===== src/rtl/systolic_sequencer_pkg.sv =====
// matmul_pkg: shared declarations for the systolic matmul sequencer.
// Latency: none; this file holds types, constants and helpers only.
// Backpressure: none.
package matmul_pkg;

    // Default array edge; instances may override it through their parameters.
    localparam int ARRAY_DIM = 4;

    // Width of a dimension field able to hold 0..ARRAY_DIM.
    localparam int DIM_W = $clog2(ARRAY_DIM + 1);

    typedef enum logic [2:0] {
        ST_IDLE,
        ST_CLEAR,
        ST_FEED,
        ST_DRAIN,
        ST_DONE
    } state_e;

    // Feed cycles: K elements per lane, plus the skew of the last row
    // (max_dim-1) and the hop of the last column (max_dim-1).
    function automatic int feed_len(input int k, input int max_dim);
        return k + 2 * max_dim - 2;
    endfunction

endpackage


===== src/rtl/systolic_sequencer_if.sv =====
// systolic_sequencer_if: operand/command bus and PE-array drive bus of the sequencer.
// Latency: none; wires only.
// Backpressure: none; start is a one-cycle request, the sequencer ignores it while busy.
// master: operand/command side (drives start, dims, matrices; observes status and edges).
// slave : the sequencer (drives edge vectors, PE controls and status).
interface systolic_sequencer_if #(
    parameter int DATA_WIDTH = 32,
    parameter int MAX_DIM    = 4
);
    localparam int DW = $clog2(MAX_DIM + 1);

    logic                                  start_i;
    logic [DW-1:0]                         dim_n_i;
    logic [DW-1:0]                         dim_k_i;
    logic [DW-1:0]                         dim_m_i;
    logic [MAX_DIM*MAX_DIM*DATA_WIDTH-1:0] mat_a_i;
    logic [MAX_DIM*MAX_DIM*DATA_WIDTH-1:0] mat_b_i;
    logic [MAX_DIM*DATA_WIDTH-1:0]         left_o;
    logic [MAX_DIM*DATA_WIDTH-1:0]         up_o;
    logic                                  pe_clr_o;
    logic                                  pe_en_o;
    logic                                  busy_o;
    logic                                  done_o;
    logic                                  err_o;

    modport master (
        output start_i, dim_n_i, dim_k_i, dim_m_i, mat_a_i, mat_b_i,
        input  left_o, up_o, pe_clr_o, pe_en_o, busy_o, done_o, err_o
    );

    modport slave (
        input  start_i, dim_n_i, dim_k_i, dim_m_i, mat_a_i, mat_b_i,
        output left_o, up_o, pe_clr_o, pe_en_o, busy_o, done_o, err_o
    );
endinterface


===== src/rtl/systolic_skew_sel.sv =====
// systolic_skew_sel: picks the skewed, zero-padded edge element for every lane at step t.
// Latency: combinational.  Backpressure: none.
// Ports: i_step (t), i_lanes (N for A / M for B), i_dim_k (K), i_mat (packed row-major
// matrix), o_edge (MAX_DIM lanes of DATA_WIDTH). COL_MODE=0 reads A[l][t-l], 1 reads B[t-l][l].
module systolic_skew_sel
    import matmul_pkg::*;
#(
    parameter int DATA_WIDTH = 32,
    parameter int MAX_DIM    = 4,
    parameter int CNT_W      = 4,
    parameter int DW         = 3,
    parameter bit COL_MODE   = 1'b0
) (
    input  logic [CNT_W-1:0]                    i_step,
    input  logic [DW-1:0]                       i_lanes,
    input  logic [DW-1:0]                       i_dim_k,
    input  logic [MAX_DIM*MAX_DIM*DATA_WIDTH-1:0] i_mat,
    output logic [MAX_DIM*DATA_WIDTH-1:0]       o_edge
);
    int w_kk;
    int w_idx;

    always_comb begin
        o_edge = '0;
        w_kk   = 0;
        w_idx  = 0;
        for (int l = 0; l < MAX_DIM; l++) begin
            // Lane l lags lane 0 by l steps; kk is the inner-product index it carries now.
            w_kk  = int'(i_step) - l;
            w_idx = COL_MODE ? (w_kk * MAX_DIM + l) : (l * MAX_DIM + w_kk);
            if ((l < int'(i_lanes)) && (w_kk >= 0) && (w_kk < int'(i_dim_k))) begin
                o_edge[l*DATA_WIDTH +: DATA_WIDTH] = i_mat[w_idx*DATA_WIDTH +: DATA_WIDTH];
            end
        end
    end
endmodule


===== src/rtl/systolic_sequencer.sv =====
// systolic_sequencer: sequences one A(NxK) x B(KxM) product through the MAX_DIM^2 PE array.
// Latency: start to done_o = K + 2*MAX_DIM + PIPE_LAT cycles; illegal dims give done_o+err_o next cycle.
// Backpressure: none; start_i is ignored while busy_o, operands are read live and must stay stable.
// Ports: clk_i, rst_ni (async, active-low), bus (slave modport: start/dims/matrices in,
// registered left/up edge vectors, pe_clr/pe_en, busy/done/err out).
module systolic_sequencer
    import matmul_pkg::*;
#(
    parameter int DATA_WIDTH = 32,
    parameter int MAX_DIM    = ARRAY_DIM,
    parameter int PIPE_LAT   = 1
) (
    input  logic                clk_i,
    input  logic                rst_ni,
    systolic_sequencer_if.slave bus
);
    localparam int DW      = $clog2(MAX_DIM + 1);
    localparam int CNT_MAX = (3 * MAX_DIM > PIPE_LAT) ? 3 * MAX_DIM : PIPE_LAT;
    localparam int CNT_W   = $clog2(CNT_MAX + 1);
    localparam int EW      = MAX_DIM * DATA_WIDTH;
    localparam logic [CNT_W-1:0] DRAIN_LAST = CNT_W'((PIPE_LAT > 0) ? PIPE_LAT - 1 : 0);

    state_e           r_state;
    state_e           w_state_nxt;
    logic [DW-1:0]    r_n, r_k, r_m;
    logic             r_err;
    logic [CNT_W-1:0] r_cnt;
    logic [CNT_W-1:0] w_cnt_nxt;
    logic [CNT_W-1:0] w_feed_last;
    logic [EW-1:0]    r_left, r_up;
    logic [EW-1:0]    w_left, w_up;
    logic             w_dims_ok;
    logic             w_start;

    assign w_dims_ok = (bus.dim_n_i != '0) && (bus.dim_n_i <= DW'(MAX_DIM)) &&
                       (bus.dim_k_i != '0) && (bus.dim_k_i <= DW'(MAX_DIM)) &&
                       (bus.dim_m_i != '0) && (bus.dim_m_i <= DW'(MAX_DIM));
    assign w_start     = bus.start_i && ((r_state == ST_IDLE) || (r_state == ST_DONE));
    assign w_feed_last = CNT_W'(feed_len(int'(r_k), MAX_DIM) - 1);

    // State register.
    always_ff @(posedge clk_i or negedge rst_ni) begin
        if (!rst_ni) r_state <= ST_IDLE;
        else         r_state <= w_state_nxt;
    end

    // Next-state logic.
    always_comb begin
        w_state_nxt = r_state;
        case (r_state)
            ST_IDLE, ST_DONE: begin
                if (bus.start_i) w_state_nxt = w_dims_ok ? ST_CLEAR : ST_DONE;
                else             w_state_nxt = ST_IDLE;
            end
            ST_CLEAR: w_state_nxt = ST_FEED;
            ST_FEED: begin
                if (r_cnt == w_feed_last) w_state_nxt = (PIPE_LAT > 0) ? ST_DRAIN : ST_DONE;
            end
            ST_DRAIN: begin
                if (r_cnt == DRAIN_LAST) w_state_nxt = ST_DONE;
            end
            default: w_state_nxt = ST_IDLE;
        endcase
    end

    // Output decode from the current state.
    always_comb begin
        bus.pe_clr_o = 1'b0;
        bus.pe_en_o  = 1'b0;
        bus.busy_o   = 1'b0;
        bus.done_o   = 1'b0;
        bus.err_o    = 1'b0;
        case (r_state)
            ST_CLEAR: begin
                bus.pe_clr_o = 1'b1;
                bus.busy_o   = 1'b1;
            end
            ST_FEED, ST_DRAIN: begin
                bus.pe_en_o = 1'b1;
                bus.busy_o  = 1'b1;
            end
            ST_DONE: begin
                bus.done_o = 1'b1;
                bus.err_o  = r_err;
            end
            default: ;
        endcase
    end

    // Counter value for the next cycle: feed step while feeding, drain index while draining.
    // The skew selectors look at this next value so the registered edges line up with r_cnt.
    always_comb begin
        w_cnt_nxt = '0;
        if ((r_state == ST_FEED) && (r_cnt != w_feed_last)) w_cnt_nxt = r_cnt + CNT_W'(1);
        else if ((r_state == ST_DRAIN) && (r_cnt != DRAIN_LAST)) w_cnt_nxt = r_cnt + CNT_W'(1);
    end

    systolic_skew_sel #(
        .DATA_WIDTH (DATA_WIDTH),
        .MAX_DIM    (MAX_DIM),
        .CNT_W      (CNT_W),
        .DW         (DW),
        .COL_MODE   (1'b0)
    ) u_skew_a (
        .i_step  (w_cnt_nxt),
        .i_lanes (r_n),
        .i_dim_k (r_k),
        .i_mat   (bus.mat_a_i),
        .o_edge  (w_left)
    );

    systolic_skew_sel #(
        .DATA_WIDTH (DATA_WIDTH),
        .MAX_DIM    (MAX_DIM),
        .CNT_W      (CNT_W),
        .DW         (DW),
        .COL_MODE   (1'b1)
    ) u_skew_b (
        .i_step  (w_cnt_nxt),
        .i_lanes (r_m),
        .i_dim_k (r_k),
        .i_mat   (bus.mat_b_i),
        .o_edge  (w_up)
    );

    always_ff @(posedge clk_i or negedge rst_ni) begin
        if (!rst_ni) begin
            r_n    <= '0;
            r_k    <= '0;
            r_m    <= '0;
            r_err  <= 1'b0;
            r_cnt  <= '0;
            r_left <= '0;
            r_up   <= '0;
        end else begin
            r_cnt <= w_cnt_nxt;
            if (w_start) begin
                r_err <= !w_dims_ok;
                if (w_dims_ok) begin
                    r_n <= bus.dim_n_i;
                    r_k <= bus.dim_k_i;
                    r_m <= bus.dim_m_i;
                end
            end
            // Edges carry data only in FEED cycles; every other state presents zeros.
            r_left <= (w_state_nxt == ST_FEED) ? w_left : '0;
            r_up   <= (w_state_nxt == ST_FEED) ? w_up   : '0;
        end
    end

    assign bus.left_o = r_left;
    assign bus.up_o   = r_up;
endmodule


===== src/flat_wrapper.sv =====
// flat-port wrapper written by rule: the top's interface ports become plain ports
module systolic_sequencer_flat import matmul_pkg::*;
#(
    parameter int DATA_WIDTH = 32,
    parameter int MAX_DIM    = ARRAY_DIM,
    parameter int PIPE_LAT   = 1
)
  (clk_i, rst_ni, bus_start_i, bus_dim_n_i, bus_dim_k_i, bus_dim_m_i, bus_mat_a_i, bus_mat_b_i, bus_left_o, bus_up_o, bus_pe_clr_o, bus_pe_en_o, bus_busy_o, bus_done_o, bus_err_o);
  systolic_sequencer_if #(.DATA_WIDTH(DATA_WIDTH), .MAX_DIM(MAX_DIM)) bus_i ();
  input  logic clk_i;
  input  logic rst_ni;
  input wire logic [$bits(bus_i.start_i)-1:0] bus_start_i;
  input wire logic [$bits(bus_i.dim_n_i)-1:0] bus_dim_n_i;
  input wire logic [$bits(bus_i.dim_k_i)-1:0] bus_dim_k_i;
  input wire logic [$bits(bus_i.dim_m_i)-1:0] bus_dim_m_i;
  input wire logic [$bits(bus_i.mat_a_i)-1:0] bus_mat_a_i;
  input wire logic [$bits(bus_i.mat_b_i)-1:0] bus_mat_b_i;
  output wire logic [$bits(bus_i.left_o)-1:0] bus_left_o;
  output wire logic [$bits(bus_i.up_o)-1:0] bus_up_o;
  output wire logic [$bits(bus_i.pe_clr_o)-1:0] bus_pe_clr_o;
  output wire logic [$bits(bus_i.pe_en_o)-1:0] bus_pe_en_o;
  output wire logic [$bits(bus_i.busy_o)-1:0] bus_busy_o;
  output wire logic [$bits(bus_i.done_o)-1:0] bus_done_o;
  output wire logic [$bits(bus_i.err_o)-1:0] bus_err_o;
  assign bus_i.start_i = bus_start_i;
  assign bus_i.dim_n_i = bus_dim_n_i;
  assign bus_i.dim_k_i = bus_dim_k_i;
  assign bus_i.dim_m_i = bus_dim_m_i;
  assign bus_i.mat_a_i = bus_mat_a_i;
  assign bus_i.mat_b_i = bus_mat_b_i;
  assign bus_left_o = bus_i.left_o;
  assign bus_up_o = bus_i.up_o;
  assign bus_pe_clr_o = bus_i.pe_clr_o;
  assign bus_pe_en_o = bus_i.pe_en_o;
  assign bus_busy_o = bus_i.busy_o;
  assign bus_done_o = bus_i.done_o;
  assign bus_err_o = bus_i.err_o;
  systolic_sequencer #(.DATA_WIDTH(DATA_WIDTH), .MAX_DIM(MAX_DIM), .PIPE_LAT(PIPE_LAT)) u_core (.clk_i(clk_i), .rst_ni(rst_ni), .bus(bus_i));
endmodule

===== config.mk =====
export PLATFORM = ihp-sg13g2
export DESIGN_NAME = systolic_sequencer_flat
export DESIGN_NICKNAME = d
export VERILOG_FILES = /design/src/rtl/systolic_sequencer_pkg.sv /design/src/rtl/systolic_sequencer_if.sv /design/src/rtl/systolic_skew_sel.sv /design/src/rtl/systolic_sequencer.sv /design/src/flat_wrapper.sv
export SDC_FILE = /design/constraint.sdc
export NUM_CORES = 1
export LEC_CHECK = 0
export ABC_AREA = 0
export BUFFER_PORTS_ARGS = -buffer_cell sg13g2_buf_4
export CAP_MARGIN = 0
export CORE_AREA = 17 17 421 424
export DETAILED_ROUTE_END_ITERATION = 12
export DIE_AREA = 0 0 438 441
export PLACE_DENSITY = 0.47
export SLEW_MARGIN = 40
export SYNTH_ARGS = -nofsm -noshare
export SYNTH_HDL_FRONTEND = slang
export SYNTH_SLANG_ARGS = --single-unit
export TNS_END_PERCENT = 100

===== constraint.sdc =====
create_clock -name clk_i -period 2.25 [get_ports clk_i]
set_clock_uncertainty 0.15 [all_clocks]
set_input_delay 0 -clock clk_i [delete_from_list [all_inputs] [get_ports clk_i]]
set_output_delay 0 -clock clk_i [all_outputs]
set_load 0.01 [all_outputs]

== Yosys cells after proc, flatten, opt, wreduce, memory -nomap -nowiden ==
Cells that the tools add are included.
Storage, ports and cells
  register bits: 273
  bits in latches: 0
  bits in writable memories: 0
  ROM bits: 0
  input bits: 1036
  output and inout bits: 261
  word-level logic and storage cells: 113
  memories: 0
Operators by class
  add/subtract/negate cells: 13
  multiply operators: 0
  div/mod/pow operators: 0
  order comparisons: 19
  equality and inequality tests: 7
  shifts and indexed selects: 8
  multiplexer cells: 22
  bitwise operators: 0
  reduce and logical (&&, ||, !) cells: 36
Operators with widths (number)
  512-bit by 11-bit indexed part select with 32-bit output: 3
  512-bit by 32-bit indexed part select with 32-bit output: 3
  512-bit by 10-bit indexed part select with 32-bit output: 1
  512-bit by 12-bit indexed part select with 32-bit output: 1
  128-bit two-way mux: 2
  32-bit two-way mux: 8
  1-bit logical AND: 24
  7-bit by 3-bit adder with 8-bit output, second input constant: 2
  5-bit by 1-bit greater-or-equal comparator with 1-bit output, second input constant: 3
  5-bit by 4-bit < comparator with 1-bit output: 3
  5-bit by 5-bit adder with 6-bit output, first input constant: 2
  1-bit by 3-bit < comparator with 1-bit output, first input constant: 4
  2-bit by 3-bit < comparator with 1-bit output, first input constant: 4
  3-bit two-way mux: 4
  3-bit one-hot mux with 4 select lines: 1
  4-bit by 2-bit subtractor with 5-bit output, second input constant: 2
  3-bit by 2-bit equality test with 1-bit output, second input constant: 3
  3-bit <= comparator, second input constant: 3
  3-bit nonzero test: 3
  7-bit by 2-bit adder with 8-bit output, second input constant: 1
  4-bit two-way mux: 2
  4-bit by 5-bit adder with 6-bit output, first input constant: 1
  1-bit two-way mux: 5
  4-bit by 1-bit subtractor with 5-bit output, second input constant: 1
  other kinds (18): 19

== Logic depth before layout (Yosys ltp) ==
Gate-level depths: netlist (run 1).
  word-level depth: 12
  depth in mapped cells: 16
  gate-level depth less buffers: 10

== By module ==
From an unflattened synthesis (run 1), not the netlist that was laid out.
Second synthesis, totals
  cells, all modules: 2187
  area total of the unflattened synthesis: 44058.2 µm²
Modules (own cells, without submodules)
  systolic_sequencer: times used 1, cells an instance 976, area an instance 23162.6 µm², sequential area each 13373.9 µm²
  systolic_skew_sel at u_core.u_skew_a: times used 1, cells an instance 874, area an instance 13922.8 µm², sequential area each 0.0 µm²
  systolic_skew_sel at u_core.u_skew_b: times used 1, cells an instance 337, area an instance 6972.7 µm², sequential area each 0.0 µm²

== Worst setup path before layout (run 1) ==
OpenSTA, ideal clock, no wires.
  kind: reg2reg
  start point: reg u_core.r_cnt[1]
  end point: reg u_core.r_left[80], in the netlist u_core.bus.left_o[80]
  library setup time: 0.125 ns
  arrival time: 1.558 ns
  required time: 1.975 ns
  path slack: 0.417 ns
  stages on the path, launching flop included: 14
  buffers on the path: 6
  clock period less this slack: 1.833 ns
  cell sequence: dfrbpq_1 -> buf_8 -> xnor2_1 -> mux2_1 -> buf_4 -> or2_1 -> buf_2 -> o21ai_1 -> buf_4 -> buf_16 -> buf_4 -> mux2_1 -> a221oi_1 -> a21oi_2
Between the ends
  word-level cells in the longest chain between the ends: 10
  elaborated cells on any way between the ends: 22
  those cells by class: add/sub (3); order compare (2); eq/ne (3); shift (1); mux (7); reduce/logical (6)
RTL lines
  start, declared: line systolic_sequencer.sv:27  | logic [CNT_W-1:0] r_cnt;
  start signal, assigned: line systolic_sequencer.sv:136  | r_cnt <= w_cnt_nxt;
  branches (longest 9 deep; another with 5-bit by 5-bit adder with 6-bit output)
  128-bit two-way mux (*): line systolic_sequencer.sv:146  | r_left <= (w_state_nxt == ST_FEED) ? w_left : '0;
  end signal, assigned: line systolic_sequencer.sv:146
  end, declared: line systolic_sequencer.sv:30  | logic [EW-1:0] r_left, r_up;
Every way passes the cells marked *.
A chain may end at the register's enable or synchronous reset.

== Final worst setup path (run 1) ==
  start point: reg u_core.r_cnt[1]
  end point: reg u_core.r_up[126], in the netlist u_core.bus.up_o[126]
Between the ends
  word-level cells in the longest chain between the ends: 10
  elaborated cells on any way between the ends: 22
  those cells by class: add/sub (3); order compare (2); eq/ne (3); shift (1); mux (7); reduce/logical (6)
RTL lines
  branches (longest 9 deep; another with 7-bit by 3-bit adder with 8-bit output)
  128-bit two-way mux (*): line systolic_sequencer.sv:147  | r_up <= (w_state_nxt == ST_FEED) ? w_up : '0;
  end signal, assigned: line systolic_sequencer.sv:147
  end, declared: line systolic_sequencer.sv:30
Marks and branches as above.

==> qor.txt, run 1 <==
status -> finished with violations
failing checks -> max-fanout violations
# H-tree levels -> 3
row count -> 107
routed length per placed instance -> 52.3 um
Gate power share -> 28.3%
Worst-Skew Late Latency -> 0.30 ns
routed vias/inst -> 6.45
pins over their slew limit -> 0
routability cong. -> 0.623
largest net degree at the start of global routing -> 9
RSZ-0062 raised after global routing -> yes
MaxCap Viol Count -> 0
num tapcells -> 0
DRC -> 0
Hold Vio Cnt, Final -> 0
most frequent cell after synthesis -> dfrbpq_1
Sw Pwr -> 3.87 mW
hpwl dp -> 211 mm
multi-input combinational cell area -> 20700 um^2
Synth area leader -> dfrbpq_1
post-route ant nets -> 0
Switching Share -> 23.2%
DIE AREA -> 193000 um^2
Int Pwr -> 12.8 mW
pre-CTS setup slack -> -0.170 ns
startpoint types -> register
arrival time at the worst endpoint -> 2.19 ns
power per cell area -> 216 nW/um^2
CTS max path bufs -> 3
Port Buf Inserts -> 1296
Max Freq -> 457 MHz
initial DRC count -> 3376
CTS Sinks -> 273
clock-pin slew on the worst setup and hold paths -> 0.03 ns
average size of a mapped cell -> 16.1 um^2
Synth Warn # -> 1
width of the chip -> 438 um
Syn Nets -> 3401
Slew @ Worst Pin -> 0.530 ns
maximum vdd drop -> 6540 uV
CTS Buf Count -> 44
initial cell density of the core -> 23.4%
first-pass GRT wire length -> 325 mm
leakage power -> 6240 nW
share of cells above drive strength 1 -> 31.9%
Tcrit/Tclk final -> 97.2%
initial antenna violation count -> 12
Synth area leaders -> dfrbpq_1 (35%), mux2_1 (11%), a22oi_1 (7.4%), mux4_1 (6.5%), a21oi_1 (6.2%)
Layout area overhead -> 103%
WL final -> 260 mm
Cells after Synth -> 2365
minimum clock period -> 2.19 ns
clock share of power -> 30.6%
max-fanout violation count -> 1
Fill cells -> 9423
GRT overflow -> 0
Worst setup EP type -> register
final setup fails -> 0
synth unique cells -> 39
vias in the first global route -> 30700
relative slew slack -> 78.8%
Tot Pwr -> 16.7 mW
Synth Cell Area -> 38200 um^2
Top Ports -> 1297
CTS root buf -> buf_16
fraction of power consumed by sequential logic -> 41.0%
mux share of post-synthesis cell area -> 17.3%
Main synth FF type -> dfrbpq_1
largest family of logic cells by synthesized area -> compound AO/OA/AOI/OAI gates
most frequent cells after synthesis -> dfrbpq_1 (273), a21oi_1 (261), a22oi_1 (259), mux2_1 (227), nand2_1 (215)
Final WS setup -> 0.0638 ns
Compound-Gate Fraction of Synth Area -> 24.0%
Synth Register Bits -> 273
Synth top area share -> 35.0%
Nets -> 6001
Tot GR Track Use -> 16.0%
XOR/XNOR share of the synthesized area -> 0.266%
drt pass-1 iters -> 7
Worst Hold Class -> in -> reg
Setup TNS -> 0 ns
Reg area -> 13400 um^2
critical path fanouts, max -> 7
Chip Height -> 441 um
core area -> 163000 um^2
Crit Path Class -> reg -> reg
worst endpoint required time -> 2.25 ns
CTS tree -> built
Seq/Total Area, Yosys -> 35.0%
vias after detailed routing -> 32100
simple-gate share of the synthesized area -> 12.5%
[cells in the final DEF, fill, tap and decap left out, types with 3 or more instances in the layout]
cell type / n
mux4_1: 65
buf_8: 46
or2_1: 7
a221oi_1: 124
nand2_1: 213
mux2_1: 227
xor2_1: 4
and3_1: 7
nand3_1: 32
inv_1: 89
a21o_1: 62
nor2_1: 108
nor3_2: 5
nor2b_1: 69
nand4_1: 6
nor3_1: 27
buf_2: 106
dlygate4sd3_1: 1032
dfrbpq_1: 270
a21oi_1: 261
or4_1: 6
buf_16: 50
or3_1: 4
buf_4: 1335
buf_1: 316
nand2_2: 6
antennanp: 5
nor4_1: 5
xnor2_1: 3
dfrbpq_2: 3
o21ai_1: 129
and2_1: 29
nor2_2: 5
nand2b_1: 31
a21oi_2: 15
a22oi_1: 259
nor4_2: 5
[worst max-delay path, stage by stage (launching register included)]
cell,delay [ns]
dfrbpq_2,0.22
xnor2_1,0.11
mux2_1,0.19
buf_2,0.10
nor2_2,0.11
buf_1,0.17
a221oi_1,0.14
o21ai_1,0.14
and2_1,0.12
nand3_1,0.10
buf_4,0.14
buf_4,0.11
buf_1,0.15
a21oi_1,0.11
[per-stage QoR]
step	std cells	cell area, um^2	utilization [%]	hold WS (ns)
6_report	4975	77400	47.4	0.0332
3_3_place_gp	3880	58100	35.6	0.0413
3_5_place_dp	3880	58100	35.6	0.0549
5_1_grt	4974	77400	47.4	0.00840
4_1_cts	4719	73300	44.9	-0.229
2_1_floorplan	2365	38200	-	-0.0544
[registers in the layout, indices dropped and copies added (netlist names)]
name / count
u_core.bus.left_o: 128
u_core.r_n: 3
u_core.r_state: 3
u_core.bus.up_o: 128
u_core.r_m: 3
u_core.r_cnt: 4
u_core.r_k: 3
u_core.r_err: 1
[final timing paths]
check	from	slack, ns	depth (start not counted)	endpoint
setup / recovery	u_core.r_cnt[1]	0.06	13	u_core.bus.up_o[126]
hold / removal	bus_mat_a_i[8]	0.03	5	u_core.bus.left_o[8]
setup reg to reg	u_core.r_cnt[1]	0.06	13	u_core.bus.up_o[126]
hold reg to reg	u_core.r_err	0.16	2	u_core.r_err
max in group asynchronous	rst_ni	0.94	5	u_core.bus.up_o[110]
min in group asynchronous	rst_ni	0.33	3	u_core.bus.left_o[110]
[cell families after synthesis]
| family | after synthesis |
|---|---|
| DFF | 273 |
| buffers and inverters | 373 |
| xor gates and xnor gates | 7 |
| AOI/OAI and AO/OA | 850 |
| and+or+nand+nor | 570 |
| muxes | 292 |
[metal layers]
layer / vias up / track usage (%) / routed length (um)
Metal1: 14200 / - / -
Metal2: 15900 / 38.1 / 126000
Metal3: 1850 / 26.1 / 115000
Metal4: 118 / 0.989 / 17600
Metal5: - / 0.109 / 942
[power by group through the flow]
stage / Combinational, mW / Sequential, mW / Clock (mW)
after global routing: 4.95 / 6.86 / 5.29
final: 4.74 / 6.85 / 5.12
after detailed placement: 3.32 / 6.91 / 0
after global placement: 3.32 / 6.90 / 0
after floorplan: 1.44 / 6.89 / 0
after CTS: 4.31 / 6.85 / 5.08
[layout make-up]
| class | count | share of cell area, % |
|---|---|---|
| Antenna cell | 5 | 0.0351 |
| Clock buffer | 50 | 2.93 |
| Clock inverter | 1 | 0.00703 |
| Inverter | 92 | 0.665 |
| Multi-Input combinational cell | 1719 | 26.7 |
| Sequential cell | 273 | 17.3 |
| Timing Repair Buffer | 2835 | 52.4 |
[timing repair]
item,4_1_cts,5_1_grt
hold endpoints to repair,287,194
setup buffers,1,6
gates cloned,0,0
setup endpoints to repair,28,206
hold buffers,787,245
gates resized for setup,3,37
pin swaps,1,12
Note: power is estimated with default switching activity, not from simulation.
==> run 2: changes to the inputs <==
--- a/config.mk
+++ b/config.mk
@@ -11,6 +11,7 @@
 export CORE_AREA = 17 17 421 424
 export DETAILED_ROUTE_END_ITERATION = 12
 export DIE_AREA = 0 0 438 441
+export GPL_TIMING_DRIVEN = 0
 export PLACE_DENSITY = 0.47
 export SLEW_MARGIN = 40
 export SYNTH_ARGS = -nofsm -noshare
==> run 2 against run 1 <==
Effect of this change: the flow finishes with violations (negative setup slack); first-iteration DRC count is 23% higher; sequential share of layout area is 1.1 points lower; die area stayed put; count of clock-buffer cells in the layout stayed put; via count is 6.1% higher; maximum frequency is 6.4% lower; final area is 7.1% higher; critical path type unchanged; largest power group unchanged.
==> qor.txt, run 2 (synthesis gave the netlist of run 1 again) <==
num tapcells -> 0 (unchanged)
core area -> 163000 um^2 (unchanged)
critical path fanouts, max -> 8 (+1)
DIE AREA -> 193000 um^2 (unchanged)
commonest non-fill, non-tap cell in the layout -> buf_4
width of the chip -> 438 um (unchanged)
initial cell density of the core -> 23.4% (unchanged)
Nets -> 6117 (+1.9%)
busiest grt layer -> Metal2
MaxCap Viol Count -> 0 (unchanged)
# H-tree levels -> 3 (unchanged)
Chip Height -> 441 um (unchanged)
R2R depth -> 15 (+2)
drt pass-1 iters -> 5 (-2)
Hold Vio Cnt, Final -> 0 (unchanged)
Metal4 usage in global routing -> 2.57% (+1.6 points)
startpoint types -> register
Slew @ Worst Pin -> 0.539 ns (+0.00898 ns)
status -> finished with violations
Layout area overhead -> 117%
RSZ-0062 raised after global routing -> yes
initial antenna violation count -> 18 (+6)
slowest cell on the critical path -> dfrbpq_2
routed length per placed instance -> 58.8 um (+13%)
Metal3 GRT Util -> 30.9% (+4.8 points)
failing checks -> negative setup slack
power per cell area -> 212 nW/um^2 (-1.7%)
post-route ant nets -> 0 (unchanged)
WL final -> 299 mm (+15%)
row count -> 107 (unchanged)
CTS root buf -> buf_16
routed vias/inst -> 6.69 (+3.7%)
Worst Hold Class -> in -> reg
maximum vdd drop -> 13400 uV (+100%)
Final WS setup -> -0.0865 ns (-0.150 ns)
Metal2 Usage GRT -> 41.8% (+3.8 points)
leakage power -> 6050 nW (-3.0%)
Port Buf Inserts -> 1283 (-1.0%)
final setup fails -> 3 (+3)
initial DRC count -> 4147 (+23%)
Tcrit/Tclk final -> 104% (+6.7 points)
crit-path cells -> buf_8, xnor2_1, nand4_1, nand3_1, buf_8, buf_16, buf_16, a21oi_2, buf_8, buf_1, buf_2, buf_2, mux2_1, nand2_1, a21oi_1
CTS Sinks -> 273 (unchanged)
pre-CTS setup slack -> -1.89 ns (-1.72 ns)
minimum clock period -> 2.34 ns (+0.150 ns)
Crit Path Class -> reg -> reg
first-pass GRT wire length -> 368 mm (+13%)
arrival time at the worst endpoint -> 2.31 ns (+0.12 ns)
Top Ports -> 1297 (unchanged)
largest net degree at the start of global routing -> 9 (unchanged)
CTS Buf Count -> 44 (unchanged)
hold path depth -> 5 (unchanged)
Max Freq -> 428 MHz (-6.4%)
Tot Pwr -> 17.6 mW (+5.3%)
commonest non-fill, non-tap cells in the layout -> buf_4 (1418), dlygate4sd3_1 (1023), dfrbpq_1 (267)
hpwl dp -> 243 mm (+15%)
share of cells above drive strength 1 -> 38.2% (+6.3 points)
CTS tree -> built
Max stage delay on crit path -> 0.20 ns (-0.02 ns)
worst endpoint required time -> 2.22 ns (-0.03 ns)
crit-path most repeated cell -> buf_8
routability cong. -> 0.623 (about the same)
Worst setup EP type -> register
Worst-Skew Late Latency -> 0.30 ns (about the same)
Setup TNS -> -0.116 ns (-0.116 ns)
max-fanout violation count -> 0 (-1)
DRC -> 0 (unchanged)
relative slew slack -> 78.5% (-0.36 points)
CTS max path bufs -> 3 (unchanged)
clock-pin slew on the worst setup and hold paths -> 0.03 ns (about the same)
GRT overflow -> 0 (unchanged)
Tot GR Track Use -> 18.6% (+2.6 points)
vias after detailed routing -> 34100 (+6.1%)
vias in the first global route -> 32100 (+4.7%)
pins over their slew limit -> 0 (unchanged)
Hold WS -> 0.00474 ns (-0.0285 ns)
[run 2: changes by cell type in the layout (fill, tap and decap cells not counted), moves of 9 or more]
cell / previous run / this run
dlygate4sd3_1: 1032 / 1023
buf_4: 1335 / 1418
buf_8: 46 / 123
buf_2: 106 / 140
a21oi_1: 261 / 209
nand2_2: 6 / 31
buf_16: 50 / 111
a21oi_2: 15 / 67
nand2_1: 213 / 188
buf_1: 316 / 186
[run 2: final cells by class]
type | instances | area [um^2]
plain buffers | 267 | 4350
clock inverters | 1 | 5.44
multi-input cells | 1719 | 21100
flip-flops and latches | 273 | 13400
clock buffers | 50 | 2270
diodes | 3 | 16.3
repair buffers | 2684 | 41200
inverters | 92 | 561
fillers | 9043 | 80300
[run 2: worst max-delay path: cells and delay by family (launching register included)]
family	cells	cell delay (ns)
AOI/OAI and AO/OA	2	0.27
xor gates and xnor gates	1	0.10
buffers and inverters	8	0.87
DFF	1	0.20
muxes	1	0.20
and+or+nand+nor	3	0.37
[run 2: worst paths after layout]
check	start	endpoint	slack, ns
min in group asynchronous	rst_ni	u_core.bus.left_o[96]	0.33
setup reg to reg	u_core.r_k[2]	u_core.bus.up_o[47]	-0.09
setup / recovery	u_core.r_k[2]	u_core.bus.up_o[47]	-0.09
hold reg to reg	u_core.r_err	u_core.r_err	0.14
max in group asynchronous	rst_ni	u_core.bus.left_o[2]	0.45
hold / removal	bus_mat_a_i[108]	u_core.bus.left_o[12]	0.005
[run 2: report_power, final]
group | internal (mW) | switching (mW) | total, mW
Clock | 3.24 | 1.93 | 5.17
Combinational | 3.29 | 2.28 | 5.57
Sequential | 6.78 | 0.0650 | 6.85
Total | 13.3 | 4.28 | 17.6
[run 2: layer usage]
layer | vias up | wire, um
Metal1 | 14500 | -
Metal2 | 16900 | 135000
Metal3 | 2444 | 135000
Metal4 | 168 | 27500
Metal5 | - | 2440
[run 2: timing repair]
| item | 4_1_cts | 5_1_grt |
|---|---|---|
| pin swaps | 43 | 100 |
| cloned | 0 | 0 |
| setup endpoints to repair | 260 | 250 |
| gates resized for setup | 399 | 301 |
| hold buffers | 803 | 224 |
| endpoints found under the hold margin | 268 | 178 |
| setup buffers | 51 | 66 |
[run 2: through the flow]
step	utilization [%]	std cells	instance area (um^2)
6_report	50.8	5089	82900
4_1_cts	47.0	4815	76800
5_1_grt	50.8	5089	82900
3_5_place_dp	36.0	3912	58700
2_1_floorplan	-	2365	38200
3_3_place_gp	34.8	3648	56800
==> run 3: changes to the inputs <==
==> constraint.sdc (replaced) <==
create_clock -name clk_i -period 2.55 [get_ports clk_i]
set_clock_uncertainty 0.15 [all_clocks]
set_input_delay 0 -clock clk_i [delete_from_list [all_inputs] [get_ports clk_i]]
set_output_delay 0 -clock clk_i [all_outputs]
set_load 0.01 [all_outputs]
==> run 3 against run 2 <==
Effect of this change: the flow now finishes without violations; utilization is 2.3 points lower; flip-flop and latch count did not move; worst hold slack improved by 0.015 ns; global-route usage is 0.11 points lower; critical path type unchanged.
==> qor.txt, run 3 (synthesis gave the netlist of run 1 again) <==
worst hold endpoint -> u_core.bus.left_o[50]
R2R setup slack -> 0.04 ns (+0.13 ns)
clock-pin slew on the worst setup and hold paths -> 0.03 ns (about the same)
startpoint types -> register
core area -> 163000 um^2 (unchanged)
hold path depth -> 4 (-1)
arrival time at the worst endpoint -> 2.52 ns (+0.21 ns)
maximum vdd drop -> 11700 uV (-12%)
Crit Reg-Reg Endpoint -> u_core.bus.left_o[70]
Nets -> 6045 (-1.2%)
routed length per placed instance -> 59.0 um (+0.23%)
busiest grt layer -> Metal2
CTS root buf -> buf_16
Slew @ Worst Pin -> 0.609 ns (+0.0693 ns)
largest net degree at the start of global routing -> 9 (unchanged)
vias in the first global route -> 31800 (-0.89%)
initial cell density of the core -> 23.4% (unchanged)
Finished Cell Area -> 79100 um^2 (-4.6%)
CTS Buf Count -> 44 (unchanged)
share of cells above drive strength 1 -> 34.9% (-3.3 points)
Final WS setup -> 0.0387 ns (+0.125 ns)
HP Start -> bus_mat_a_i[242]
status -> finished, final reports clean
routed vias/inst -> 6.69 (about the same)
Setup TNS -> 0 ns (+0.116 ns)
post-route ant nets -> 0 (unchanged)
routability cong. -> 0.623 (unchanged)
Layout area overhead -> 107%
CTS max path bufs -> 3 (unchanged)
Top Ports -> 1297 (unchanged)
Metal3 GRT Util -> 30.8% (-0.080 points)
R2R depth -> 12 (-3)
Metal2 Usage GRT -> 41.7% (-0.10 points)
width of the chip -> 438 um (unchanged)
final setup fails -> 0 (-3)
num tapcells -> 0 (unchanged)
Port Buf Inserts -> 1283 (unchanged)
critical path fanouts, max -> 8 (unchanged)
drt pass-1 iters -> 5 (unchanged)
DRC -> 0 (unchanged)
Tcrit/Tclk final -> 98.5% (-5.4 points)
first-pass GRT wire length -> 365 mm (-0.75%)
Hold WS -> 0.0193 ns (+0.0146 ns)
pre-CTS setup slack -> -1.59 ns (+0.300 ns)
worst endpoint required time -> 2.55 ns (+0.33 ns)
GRT overflow -> 0 (unchanged)
Chip Height -> 441 um (unchanged)
CTS tree -> built
Hold Vio Cnt, Final -> 0 (unchanged)
CTS Sinks -> 273 (unchanged)
relative slew slack -> 75.7% (-2.8 points)
initial DRC count -> 3906 (-5.8%)
RSZ-0062 raised after global routing -> yes
Tot GR Track Use -> 18.5% (-0.11 points)
Metal4 usage in global routing -> 2.37% (-0.20 points)
Worst Hold Class -> in -> reg
Max Freq -> 398 MHz (-7.0%)
power per cell area -> 191 nW/um^2 (-9.9%)
# H-tree levels -> 3 (unchanged)
hpwl dp -> 243 mm (unchanged)
commonest non-fill, non-tap cell in the layout -> buf_4
Crit Path Class -> reg -> reg
DIE AREA -> 193000 um^2 (unchanged)
minimum clock period -> 2.51 ns (+0.175 ns)
RR Startpoint -> u_core.r_cnt[0]
commonest non-fill, non-tap cells in the layout -> buf_4 (1394), dlygate4sd3_1 (1033), dfrbpq_1 (272)
Fill cells -> 9354 (+3.4%)
initial antenna violation count -> 25 (+7)
multi-input combinational cell area -> 20700 um^2 (-1.9%)
row count -> 107 (unchanged)
leakage power -> 6170 nW (+1.9%)
max-fanout violation count -> 0 (unchanged)
pins over their slew limit -> 0 (unchanged)
Tot Pwr -> 15.1 mW (-14%)
MaxCap Viol Count -> 0 (unchanged)
Worst-Skew Late Latency -> 0.30 ns (about the same)
vias after detailed routing -> 33600 (-1.3%)
Reg area -> 13400 um^2 (about the same)
WL final -> 296 mm (-1.1%)
Worst setup EP type -> register
Crit. Startpoint -> u_core.r_cnt[0]
dpl cell area -> 58700 um^2 (unchanged)
==> run 3: cell types whose count changed in the layout (fill, tap and decap cells not counted), moves of 24 or more <==
| cell | before | now |
|---|---|---|
| buf_16 | 111 | 59 |
| buf_8 | 123 | 72 |
| a21oi_1 | 209 | 247 |
| a21oi_2 | 67 | 29 |
| buf_2 | 140 | 164 |
| buf_4 | 1418 | 1394 |
| nand2_1 | 188 | 212 |
| nand2_2 | 31 | 7 |
==> run 3: final cells by class <==
| type | count | share of cell area, % |
|---|---|---|
| Antenna cell | 8 | 0.0550 |
| Buffer | 281 | 4.89 |
| Clock buffer | 50 | 2.87 |
| Clock inverter | 1 | 0.00688 |
| Inverter | 92 | 0.665 |
| Multi-Input combinational cell | 1719 | 26.2 |
| Sequential cell | 273 | 16.9 |
| Timing Repair Buffer | 2598 | 48.4 |
==> run 3: timing repair <==
| action | CTS | global route |
|---|---|---|
| setup endpoints to repair | 259 | 237 |
| pin swaps | 9 | 17 |
| hold endpoints to repair | 268 | 188 |
| gates resized for setup | 154 | 98 |
| setup buffers | 10 | 8 |
| hold buffers | 795 | 242 |
==> run 3: per-stage QoR <==
step                util, %  std cells
floorplan                 -       2365
global placement       34.8       3648
global route           48.5       5021
CTS                    45.7       4768
finish                 48.5       5022
detailed placement     36.0       3912
==> run 3: worst max-delay path by stage <==
stage | endpoint | cells after the start
3_3_place_gp | u_core.bus.up_o[83] | 1
2_1_floorplan | u_core.bus.left_o[80] | 13
6_report | u_core.bus.left_o[70] | 12
5_1_grt | u_core.bus.up_o[46] | 16
3_5_place_dp | u_core.bus.left_o[100] | 18
4_1_cts | u_core.bus.left_o[18] | 15
==> run 3: where the power goes <==
part | switching (mW) | internal (mW)
combinational | 1.92 | 2.63
sequential | 0.0476 | 5.98
clock | 1.69 | 2.86
==> run 3: metal layers <==
layer   wire length, um  vias up
Metal1                -    14400
Metal2           135000    16800
Metal3           133000     2303
Metal4            25600      147
Metal5             2010        -
==> run 3: critical path, stage by stage (launching register included) <==
cell and delay, ns:
dfrbpq_1 0.17, buf_4 0.09, inv_1 0.09, buf_2 0.18, buf_1 0.37, nand4_1 0.19, a21oi_1 0.10, buf_2 0.20
buf_2 0.15, buf_1 0.28, a22oi_1 0.15, a21o_1 0.15, a21oi_2 0.10
